==> src/rtl/uart_tx_ctrl.sv <==
// uart_tx_ctrl: UART frame sequencer (start, data LSB first, optional parity, stop).
// Define UART_TX_BACK2BACK_EN to allow a new frame to start directly from STOP.
module uart_tx_ctrl #(
    parameter int DATA_WIDTH = 8,
    parameter int CNT_W      = $clog2(DATA_WIDTH)
) (
    input  logic             i_clk,
    input  logic             i_rst_n,
    input  logic             i_data_valid,
    input  logic             i_par_en,
    input  logic             i_par_typ,
    output logic             o_data_load,
    output logic             o_ser_en,
    output logic [CNT_W-1:0] o_bit_cnt,
    output logic [1:0]       o_mux_sel,
    output logic             o_par_typ_q,
    output logic             o_busy
);
    typedef enum logic [2:0] {S_IDLE, S_START, S_DATA, S_PARITY, S_STOP} state_t;
    state_t           r_state;
    state_t           w_next;
    logic [CNT_W-1:0] r_bit_cnt;
    logic             r_par_en;
    logic             r_par_typ;
    logic             w_last;
    logic             w_accept_pt;
    assign w_last = r_bit_cnt == CNT_W'(DATA_WIDTH - 1);
`ifdef UART_TX_BACK2BACK_EN
    assign w_accept_pt = r_state == S_IDLE || r_state == S_STOP;
`else
    assign w_accept_pt = r_state == S_IDLE;
`endif
    // Gated by reset so a request during reset never reaches the datapath.
    assign o_data_load = i_rst_n & i_data_valid & w_accept_pt;
    always_comb begin
        w_next = r_state;
        case (r_state)
            S_IDLE:   w_next = o_data_load ? S_START : S_IDLE;
            S_START:  w_next = S_DATA;
            S_DATA:   w_next = !w_last ? S_DATA : (r_par_en ? S_PARITY : S_STOP);
            S_PARITY: w_next = S_STOP;
            S_STOP:   w_next = o_data_load ? S_START : S_IDLE;
            default:  w_next = S_IDLE;
        endcase
    end
    always_ff @(posedge i_clk or negedge i_rst_n) begin
        if (!i_rst_n) begin
            r_state   <= S_IDLE;
            r_bit_cnt <= '0;
            r_par_en  <= 1'b0;
            r_par_typ <= 1'b0;
        end else begin
            r_state <= w_next;
            if (o_data_load) begin
                r_par_en  <= i_par_en;
                r_par_typ <= i_par_typ;
            end
            if (r_state == S_START)
                r_bit_cnt <= '0;
            else if (r_state == S_DATA && !w_last)
                r_bit_cnt <= r_bit_cnt + 1'b1;
        end
    end
    assign o_mux_sel   = r_state == S_START  ? 2'b00 :
                         r_state == S_DATA   ? 2'b10 :
                         r_state == S_PARITY ? 2'b11 : 2'b01;
    assign o_busy      = r_state != S_IDLE;
    assign o_ser_en    = r_state == S_DATA;
    assign o_bit_cnt   = r_bit_cnt;
    assign o_par_typ_q = r_par_typ;
endmodule

==> config.mk <==
export PLATFORM = ihp-sg13g2
export DESIGN_NAME = uart_tx_ctrl
export DESIGN_NICKNAME = d
export VERILOG_FILES = /design/src/rtl/uart_tx_ctrl.sv
export SDC_FILE = /design/constraint.sdc
export NUM_CORES = 1
export LEC_CHECK = 0
export ABC_AREA = 1
export BUFFER_PORTS_ARGS = -buffer_cell sg13g2_buf_2
export CAP_MARGIN = 20
export CORE_AREA = 20 20 83 86
export CTS_CLUSTER_SIZE = 6
export DETAILED_ROUTE_END_ITERATION = 8
export DIE_AREA = 0 0 103 106
export HOLD_SLACK_MARGIN = 0.08
export PLACE_DENSITY_LB_ADDON = 0.15
export SLEW_MARGIN = 5
export SYNTH_ARGS = -nofsm -noshare
export SYNTH_HDL_FRONTEND = slang
export SYNTH_SLANG_ARGS = --single-unit
==> constraint.sdc <==
create_clock -name i_clk -period 0.8 [get_ports i_clk]
set_input_delay 0.04 -clock i_clk [delete_from_list [all_inputs] [get_ports i_clk]]
set_output_delay 0.04 -clock i_clk [all_outputs]
set_load 0.05 [all_outputs]
==> summary.md, run 1 <==
| Metric | Value |
|---|---|
| Worst r2r path cells | `6` |
| DIE AREA | `0.0109 mm^2` |
| Clock share of power | `7.8%` |
| Clock skew | `0.00449 ns` |
| Post-synth net total | `53` |
| Clock transition at path regs | `0.05 ns` |
| # Max-Cap Violations | `0` |
| Combinational power share | `54.8%` |
| #FFs+latches synth | `8` |
| Worst Tran Pin Value | `0.118 ns` |
| Place WS | `0.0331 ns` |
| First-pass GRT wire length | `2.41 mm` |
| Clock buffer depth | `2` |
| Vias in the first global route | `390` |
| Area Growth Syn to Fin | `52.3%` |
| Final Hold Vio Count | `0` |
| Core Region | `0.00377 mm^2` |
| Num rows | `16` |
| Worst relative slew slack | `95.3%` |
| Netlist cell types | `17` |
| Max-fanout violation count | `0` |
| CTS Sinks | `8` |
| CTS tree | `built` |
| Num CTS Buffers | `3` |
| Setup CP Type | `reg2out` |
| Ports | `14` |
| Tot GR Track Use | `2.18%` |
| DPL Wire Length | `1.23 mm` |
| DR iter-0 viols | `18` |
| Finished Core Util | `30.1%` |
| Final-report max-slew violation count | `0` |
| Sequential share of power | `37.5%` |
| Share of cells above drive strength 1 | `46.8%` |
| # nets final | `83` |
| Routed len/inst | `19.6 um` |
| Leak pwr | `0.171 uW` |
| Setup violators final | `0` |
| Filler Cell Count | `263` |
| Initial antenna violation count | `0` |
| RSZ-0062 raised after global routing | `yes` |
| Placed cells | `67` |
| Tcrit/Tclk final | `96.9%` |
| Final WL | `1.51 mm` |
| Max stage delay on crit path | `0.21 ns` |
| Hold Path Class | `in2async` |
| Seq/Total Area, Yosys | `52.6%` |
| P_sw | `850 uW` |
| Final GP Congestion | `0.469` |
| R2R Path End | `r_state[0]` |
| Tapcells | `0` |
| Most frequent cells in the layout | `17 x buf_2, 8 x nand2_1, 6 x inv_1` |
| Mapped Area | `746 um^2` |
| Worst-path maximum fanout | `3` |
| Port buffer count | `13` |
| Largest net degree at the start of global routing | `9` |
| Clock Latency Late Sink | `0.16 ns` |
| Fmax | `1.29 GHz` |
| Post-Syn Instances | `48` |
| Root Buffer | `buf_2` |
| Antenna-violating nets left | `0` |
| R2R Path Start | `r_state[1]` |
| Status | `finished, final reports clean` |
| Data arrival, critical path | `0.73 ns` |
| Crit-path cells | `inv_4, nor3_2, buf_2, nor2_2, buf_8` |
| Cell area power density | `2010 mW/mm^2` |
| R2R Setup Slk | `0.04 ns` |
| Crit start category | `flop` |
| Die height | `106 um` |
| Peak supply drop | `0.00670 V` |
| # DRC | `0` |
| Fin crit period | `0.775 ns` |
| Net Sw Frac | `37.2%` |
| Crit. End Element | `output pin` |
| Layout Cells excl Fill | `77` |
| Worst setup margin | `0.0251 ns` |
| Vias per cell | `5.05` |
| Internal power | `1430 uW` |
| CP max-delay cell | `dfrbpq_2` |
| Antenna Cells | `0` |
| H-Tree Depth | `1` |
| Die width | `103 um` |
| Via count | `389` |
| Initial cell density of the core | `19.8%` |
| GRT overflow | `0` |
| Required @ worst endpoint | `0.76 ns` |
| YS warnings | `1` |
| Most common cell after layout, fill and taps aside | `buf_2` |
| Drt pass-1 iters | `2` |
| Synth Area per Inst | `15.5 um^2` |
## through the flow
stage          TNS, ns  area, um^2  hold WS [ns]  total power (uW)
2_1_floorplan    -1.12         751         0.137              1540
3_3_place_gp         0         931         0.222              1890
3_5_place_dp         0         931         0.224              1880
4_1_cts              0        1070         0.118              2140
5_1_grt         -0.128        1140         0.125              2410
6_report             0        1140         0.116              2280
## per-layer routing
layer | GRT usage, % | share of wire (%) | vias up | wire [um]
Metal5 | 0 | 0 | - | 0
Metal4 | 0 | 0.26 | 0 | 4
Metal3 | 2.27 | 34 | 4 | 507
Metal2 | 7.22 | 66 | 168 | 1000
Metal1 | - | - | 217 | -
## power groups by stage
stage / registers (uW) / logic, uW / clock network, uW
2_1_floorplan: 1020 / 516 / 0
3_3_place_gp: 859 / 1030 / 0
3_5_place_dp: 860 / 1020 / 0
4_1_cts: 856 / 1100 / 181
5_1_grt: 872 / 1350 / 197
6_report: 855 / 1250 / 177
## cells by family after synthesis
family          share of synthesized area [%]
compound gates                           4.14
buf+inv                                  7.54
flops                                    52.6
simple gates                             35.8
## flip-flops by register name (all words and copies together) (netlist names)
register and flops:
o_bit_cnt 3, o_par_typ_q 1, r_par_en 1, r_state 3
## synth_stat cells
master,count,area [um^2]
nand4_1,2,21.8
inv_1,7,38.1
nand2_2,1,10.9
dfrbpq_1,8,392
nand2b_1,1,9.07
nor2b_1,1,9.07
nand2b_2,2,29.0
inv_2,1,7.26
a21o_1,1,12.7
nand2_1,9,65.3
nor2_1,3,21.8
nand3_1,5,45.4
a21oi_1,2,18.1
nor2b_2,1,12.7
nor3_1,1,9.07
nor3_2,2,32.7
inv_4,1,10.9
## layout make-up
class	instances	area, um^2	share of cell area [%]
clock buffers	4	34.5	3.04
multi-input cells	31	305	26.8
inverters	9	61.7	5.43
repair buffers	25	337	29.7
flip-flops and latches	8	397	35.0
## timing repair
item                       CTS  global route
setup buffers                2             1
pin swaps                    2             1
hold endpoints to repair     2             0
setup endpoints to repair    4             6
hold buffers                 3             0
resized for setup            8            10
## critical path, delay by kind of cell (launching register included)
kind | cells | cell delay (ns)
buffers and inverters | 3 | 0.23
and+or+nand+nor | 2 | 0.14
DFF | 1 | 0.21
## worst max-delay path by stage
stage / from / to / cells after the start
floorplan: r_state[1] / o_bit_cnt[1] / 5
global placement: r_state[1] / o_bit_cnt[0] / 7
detailed placement: r_state[1] / o_bit_cnt[0] / 7
CTS: r_state[1] / o_mux_sel[0] / 5
global route: r_state[2] / o_data_load / 4
finish: r_state[1] / o_mux_sel[0] / 5
Note: power is estimated with default switching activity, not from simulation.
==> inputs of run 2 (changes only) <==
- CORE_AREA: 20 20 83 86 -> 25 25 88 91
- DIE_AREA: 0 0 103 106 -> 0 0 113 116
- MAX_ROUTING_LAYER: unset -> Metal4
==> run 2 against run 1 <==
  * The run now ends with negative setup slack unresolved
  * Global-route usage rose by 0.31 points
  * Count of clock-buffer cells in the layout did not move
  * Clock power barely moved
  * Via count rose by 1.5%
  * Routed wire length rose by 4.3%
  * Register-to-register slack got worse by 0.04 ns
  * Setup slack got worse by 0.033 ns
  * Cell count rose by 1.3%
  * Sequential cell count did not move
  * Hold slack got worse by 0.032 ns
  * Die area rose by 20%
  * Critical path depth fell by 1
  * Critical path type unchanged
==> summary.md, run 2 (synthesis results as in run 1) <==
| Metric | Value |
|---|---|
| Clock Latency Late Sink | `0.15 ns (about the same)` |
| Most frequent cells in the layout | `14 x buf_2, 7 x inv_1, 7 x nand2_2, 7 x buf_1` |
| Setup CP Type | `reg2out` |
| Worst-path maximum fanout | `3 (unchanged)` |
| Fmax | `1.24 GHz (-4.0%)` |
| Final-report max-slew violation count | `0 (unchanged)` |
| Most common cell after layout, fill and taps aside | `buf_2` |
| # nets final | `84 (+1.2%)` |
| RSZ-0062 raised after global routing | `yes` |
| Worst setup margin | `-0.00751 ns (-0.0326 ns)` |
| DIE AREA | `0.0131 mm^2 (+20%)` |
| Crit-path cells | `nor3_2, nand3_1, inv_1, buf_8` |
| Place WS | `0.0445 ns (+0.0114 ns)` |
| WP depth | `4 (-1)` |
| Vias per cell | `5.06 (+0.24%)` |
| Buf+Inv Stages, Crit Path | `2 (-1)` |
| Root Buffer | `buf_2` |
| Crit start category | `flop` |
| Worst relative slew slack | `91.7% (-3.6 points)` |
| Required @ worst endpoint | `0.76 ns (about the same)` |
| Die height | `116 um (+9.4%)` |
| CP max-delay cell | `dfrbpq_2` |
| Largest net degree at the start of global routing | `8 (-1)` |
| Area Growth Syn to Fin | `55.2%` |
| Antenna-violating nets left | `0 (unchanged)` |
| Core Region | `0.00401 mm^2 (+6.2%)` |
| FF+latch area | `397 um^2 (unchanged)` |
| CTS tree | `built` |
| H-Tree Depth | `1 (unchanged)` |
| Ports | `14 (unchanged)` |
| Final Hold Vio Count | `0 (unchanged)` |
| Worst r2r path cells | `6 (unchanged)` |
| Drt pass-1 iters | `3 (+1)` |
| Leak pwr | `0.185 uW (+8.1%)` |
| DR iter-0 viols | `29 (+11)` |
| Max-fanout violation count | `0 (unchanged)` |
| Max stage delay on crit path | `0.21 ns (about the same)` |
| Setup TNS | `-0.0153 ns (-0.0153 ns)` |
| Placed cells | `67 (unchanged)` |
| Clock buffer depth | `2 (unchanged)` |
| Final WL | `1.58 mm (+4.3%)` |
| Clock transition at path regs | `0.05 ns (about the same)` |
| Port buffer count | `13 (unchanged)` |
| Data arrival, critical path | `0.77 ns (+0.04 ns)` |
| Initial antenna violation count | `0 (unchanged)` |
| Tapcells | `0 (unchanged)` |
| Tot GR Track Use | `2.48% (+0.31 points)` |
| Crit-path leading delay family | `simple AND/OR/NAND/NOR gates` |
| DPL Wire Length | `1.27 mm (+3.8%)` |
| Num rows | `17 (+1)` |
| Total power | `2270 uW (-0.72%)` |
| Crit. End Element | `output pin` |
| # Max-Cap Violations | `0 (unchanged)` |
| Layout Cells excl Fill | `78 (+1.3%)` |
| Num CTS Buffers | `3 (unchanged)` |
| Multi-input gate area | `323 um^2 (+6.0%)` |
| GRT overflow | `0 (unchanged)` |
| Peak supply drop | `0.00669 V (about the same)` |
| Status | `finished with violations` |
| # DRC | `0 (unchanged)` |
| First-pass GRT wire length | `2.50 mm (+3.6%)` |
| Antenna Cells | `0 (unchanged)` |
| Tcrit/Tclk final | `101% (+4.1 points)` |
| Cell area power density | `1960 mW/mm^2 (-2.6%)` |
| Hold Path Class | `in2async` |
| Clock skew | `0.00437 ns (-0.000115 ns)` |
| Filler Cell Count | `280 (+6.5%)` |
| Vias in the first global route | `422 (+8.2%)` |
| Die width | `113 um (+9.7%)` |
| Setup violators final | `4 (+4)` |
| Initial cell density of the core | `18.6% (-1.2 points)` |
| Via count | `395 (+1.5%)` |
| Routed len/inst | `20.2 um (+3.0%)` |
| Worst Tran Pin Value | `0.208 ns (+0.0893 ns)` |
| CTS Sinks | `8 (unchanged)` |
| Failing checks | `negative setup slack` |
| Final GP Congestion | `0.592 (+26%)` |
| Fin crit period | `0.808 ns (+0.0326 ns)` |
| Share of cells above drive strength 1 | `48.7% (+2.0 points)` |
## run 2: worst reg2reg max path, stage by stage, from the launching register on
cell and delay [ns]:
dfrbpq_2 0.21, nor3_2 0.11, nand3_1 0.13, buf_1 0.11, buf_8 0.08, nand2_2 0.03
nand2_2 0.03
## run 2: area by class of cell
class                      count  area share, %
multi-input combinational     31           27.9
timing repair buffer          26           29.9
clock buffer                   4           2.98
inverter                       9           4.86
sequential                     8           34.3
## run 2: repair_timing
| action | CTS | global route |
|---|---|---|
| hold endpoints to repair | 2 | 0 |
| hold buffers | 3 | 0 |
| setup buffers | 3 | 2 |
| pin swaps | 2 | 6 |
| setup endpoints to repair | 4 | 8 |
| gates resized for setup | 8 | 11 |
## run 2: path summary, 6_finish.rpt
check	endpoint	slack, ns	start
hold / removal	o_par_typ_q	0.08	i_rst_n
hold reg to reg	o_par_typ_q	0.29	o_par_typ_q
setup / recovery	o_data_load	-0.008	r_state[1]
setup reg to reg	o_par_typ_q	0	r_state[1]
max in group asynchronous	r_state[2]	0.44	i_rst_n
min in group i_clk	r_par_en	0.10	i_rst_n
## run 2: routing by layer
layer / routed length (um) / up-vias / GRT usage [%]
Metal1: - / 221 / -
Metal4: 8 / 0 / 0
Metal3: 666 / 4 / 2.74
Metal2: 903 / 170 / 4.64
Metal5: 0 / - / -
## run 2: power by group
group / switching, uW / internal (uW)
registers: 83.0 / 778
logic: 683 / 544
clock network: 88.6 / 88.1
total: 854 / 1410
## run 2: metrics by stage
step	utilization (%)	cell area, um^2	hold slack [ns]
3_3_place_gp	23.2	931	0.222
6_report	28.9	1160	0.0834
2_1_floorplan	-	751	0.137
5_1_grt	28.9	1160	0.0837
4_1_cts	26.7	1070	0.0808
3_5_place_dp	23.2	931	0.224
==> inputs of run 3 (changes only) <==
- CELL_PAD_IN_SITES_DETAIL_PLACEMENT: unset -> 0
- CELL_PAD_IN_SITES_GLOBAL_PLACEMENT: unset -> 1
==> run 3 against run 2 <==
  * The flow now finishes without violations
  * Highest routed layer unchanged
  * Count of clock-buffer cells in the layout is the same
  * Fmax is 1.1% higher
  * Hold slack gained 0.0071 ns
==> summary.md, run 3 (synthesis results as in run 1) <==
| Metric | Value |
|---|---|
| Status | `finished, final reports clean` |
| Vias per cell | `4.94 (-2.5%)` |
| Tapcells | `0 (unchanged)` |
| Highest Signal Layer | `Metal4` |
| Worst Hold Slack | `0.0905 ns (+0.00708 ns)` |
| # Max-Cap Violations | `0 (unchanged)` |
| FF+latch area | `397 um^2 (unchanged)` |
| Antenna-violating nets left | `0 (unchanged)` |
| Worst setup margin | `0.00113 ns (+0.00863 ns)` |
| R2R Setup Slk | `0.04 ns (+0.04 ns)` |
| H-Tree Depth | `1 (unchanged)` |
| # nets final | `83 (-1.2%)` |
| CTS tree | `built` |
| GRT overflow | `0 (unchanged)` |
| Hold Path Class | `in2async` |
| CTS Sinks | `8 (unchanged)` |
| Crit. End Element | `output pin` |
| Die height | `116 um (unchanged)` |
| DR WL Metal4 | `2 um (-75%)` |
| Fin crit period | `0.799 ns (-0.00863 ns)` |
| Crit start category | `flop` |
| DPL Wire Length | `1.34 mm (+5.0%)` |
| First-pass GRT wire length | `2.53 mm (+1.2%)` |
| Setup CP Type | `reg2out` |
| Metal2 WL | `952 um (+5.4%)` |
| Root Buffer | `buf_2` |
| Clock Latency Late Sink | `0.15 ns (about the same)` |
| Cell area power density | `2020 mW/mm^2 (+3.4%)` |
| WP depth | `4 (unchanged)` |
| Max stage delay on crit path | `0.21 ns (about the same)` |
| Drt pass-1 iters | `3 (unchanged)` |
| Initial antenna violation count | `0 (unchanged)` |
| Worst r2r path cells | `5 (-1)` |
| Tcrit/Tclk final | `99.9% (-1.1 points)` |
| Via count | `380 (-3.8%)` |
| DIE AREA | `0.0131 mm^2 (unchanged)` |
| # DRC | `0 (unchanged)` |
| Vias in the first global route | `395 (-6.4%)` |
| Ports | `14 (unchanged)` |
| Buf+Inv Stages, Crit Path | `2 (unchanged)` |
| Die width | `113 um (unchanged)` |
| Num CTS Buffers | `3 (unchanged)` |
| Final-report max-slew violation count | `0 (unchanged)` |
| Final WL | `1.64 mm (+3.9%)` |
| Leak pwr | `0.186 uW (+0.39%)` |
| Area Growth Syn to Fin | `50.6%` |
| Clock skew | `0.00212 ns (-0.00225 ns)` |
| R2R Path Start | `r_state[1]` |
| Port buffer count | `13 (unchanged)` |
| Filler Cell Count | `284 (+1.4%)` |
| Routed wl Metal3 | `685 um (+2.9%)` |
| Clock buffer depth | `2 (unchanged)` |
| Antenna Cells | `0 (unchanged)` |
| Core Region | `0.00401 mm^2 (unchanged)` |
| DR iter-0 viols | `27 (-6.9%)` |
| Setup violators final | `0 (-4)` |
| RSZ-0062 raised after global routing | `yes` |
| Fmax | `1.25 GHz (+1.1%)` |
| Peak supply drop | `0.00958 V (+43%)` |
| Tot GR Track Use | `2.68% (+0.19 points)` |
| Initial cell density of the core | `18.6% (unchanged)` |
| Most common cell after layout, fill and taps aside | `buf_2` |
| Most frequent cells in the layout | `14 x buf_2, 9 x nand2_1, 7 x buf_1` |
| Crit-path leading delay family | `simple AND/OR/NAND/NOR gates` |
| Data arrival, critical path | `0.76 ns (about the same)` |
| Place WS | `0.0389 ns (-0.00562 ns)` |
| Largest net degree at the start of global routing | `7 (-1)` |
| Num rows | `17 (unchanged)` |
| Routed len/inst | `21.3 um (+5.3%)` |
| Crit-path cells | `nor3_2, nand3_1, inv_1, buf_8` |
| Share of cells above drive strength 1 | `41.6% (-7.2 points)` |
| Max-fanout violation count | `0 (unchanged)` |
| Required @ worst endpoint | `0.76 ns (about the same)` |
| Worst-path maximum fanout | `3 (unchanged)` |
| Final Hold Vio Count | `0 (unchanged)` |
| Worst Tran Pin Value | `0.179 ns (-0.0287 ns)` |
| Multi-input gate area | `301 um^2 (-6.7%)` |
| CP max-delay cell | `dfrbpq_2` |
| Final GP Congestion | `0.573 (-3.1%)` |
| R2R Path End | `o_par_typ_q` |
| Clock transition at path regs | `0.06 ns (about the same)` |
| Worst relative slew slack | `92.9% (+1.1 points)` |
-- run 3: cell types whose count changed in the layout (fill, tap and decap cells not counted), sizes merged --
cell | previous run | this run
buf | 27 | 26
-- run 3: how the worst max path moves through the flow --
| stage | startpoint | end | slack (ns) |
|---|---|---|---|
| floorplan | r_state[1] | o_bit_cnt[1] | -0.22 |
| global placement | r_state[1] | o_bit_cnt[1] | 0.05 |
| detailed placement | r_state[1] | o_bit_cnt[0] | 0.04 |
| CTS | r_state[0] | o_data_load | -0.03 |
| global route | r_state[2] | o_data_load | -0.06 |
| finish | r_state[1] | o_data_load | 0.001 |
-- run 3: per-layer routing --
layer | vias to the layer above | global-route usage (%)
Metal2 | 161 | 5.03
Metal1 | 217 | -
Metal4 | 0 | 0
Metal3 | 2 | 2.94
Metal5 | - | -
-- run 3: report_power, final --
group,switching (uW),internal [uW]
Combinational,679,555
Clock,94.8,88.3
Sequential,78.2,777
-- run 3: cell type report --
type / instances / area share [%]
sequential: 8 / 35.4
timing repair buffer: 25 / 29.6
inverter: 9 / 5.17
multi-input combinational: 31 / 26.8
clock buffer: 4 / 3.07
-- run 3: through the flow --
stage / TNS, ns / util, % / instances / power [uW] / area, um^2
floorplan: -1.12 / - / 48 / 1540 / 751
global placement: 0 / 22.9 / 67 / 1860 / 916
detailed placement: 0 / 22.9 / 67 / 1860 / 916
CTS: -0.0394 / 26.8 / 76 / 2190 / 1080
global route: -0.130 / 28.0 / 77 / 2400 / 1120
finish: 0 / 28.0 / 77 / 2270 / 1120
-- run 3: timing repair --
item,4_1_cts,5_1_grt
cloned,0,0
pin swaps,2,3
resized for setup,11,4
hold buffers,3,0
setup endpoints to repair,4,8
endpoints found under the hold margin,2,0
setup buffers,2,2
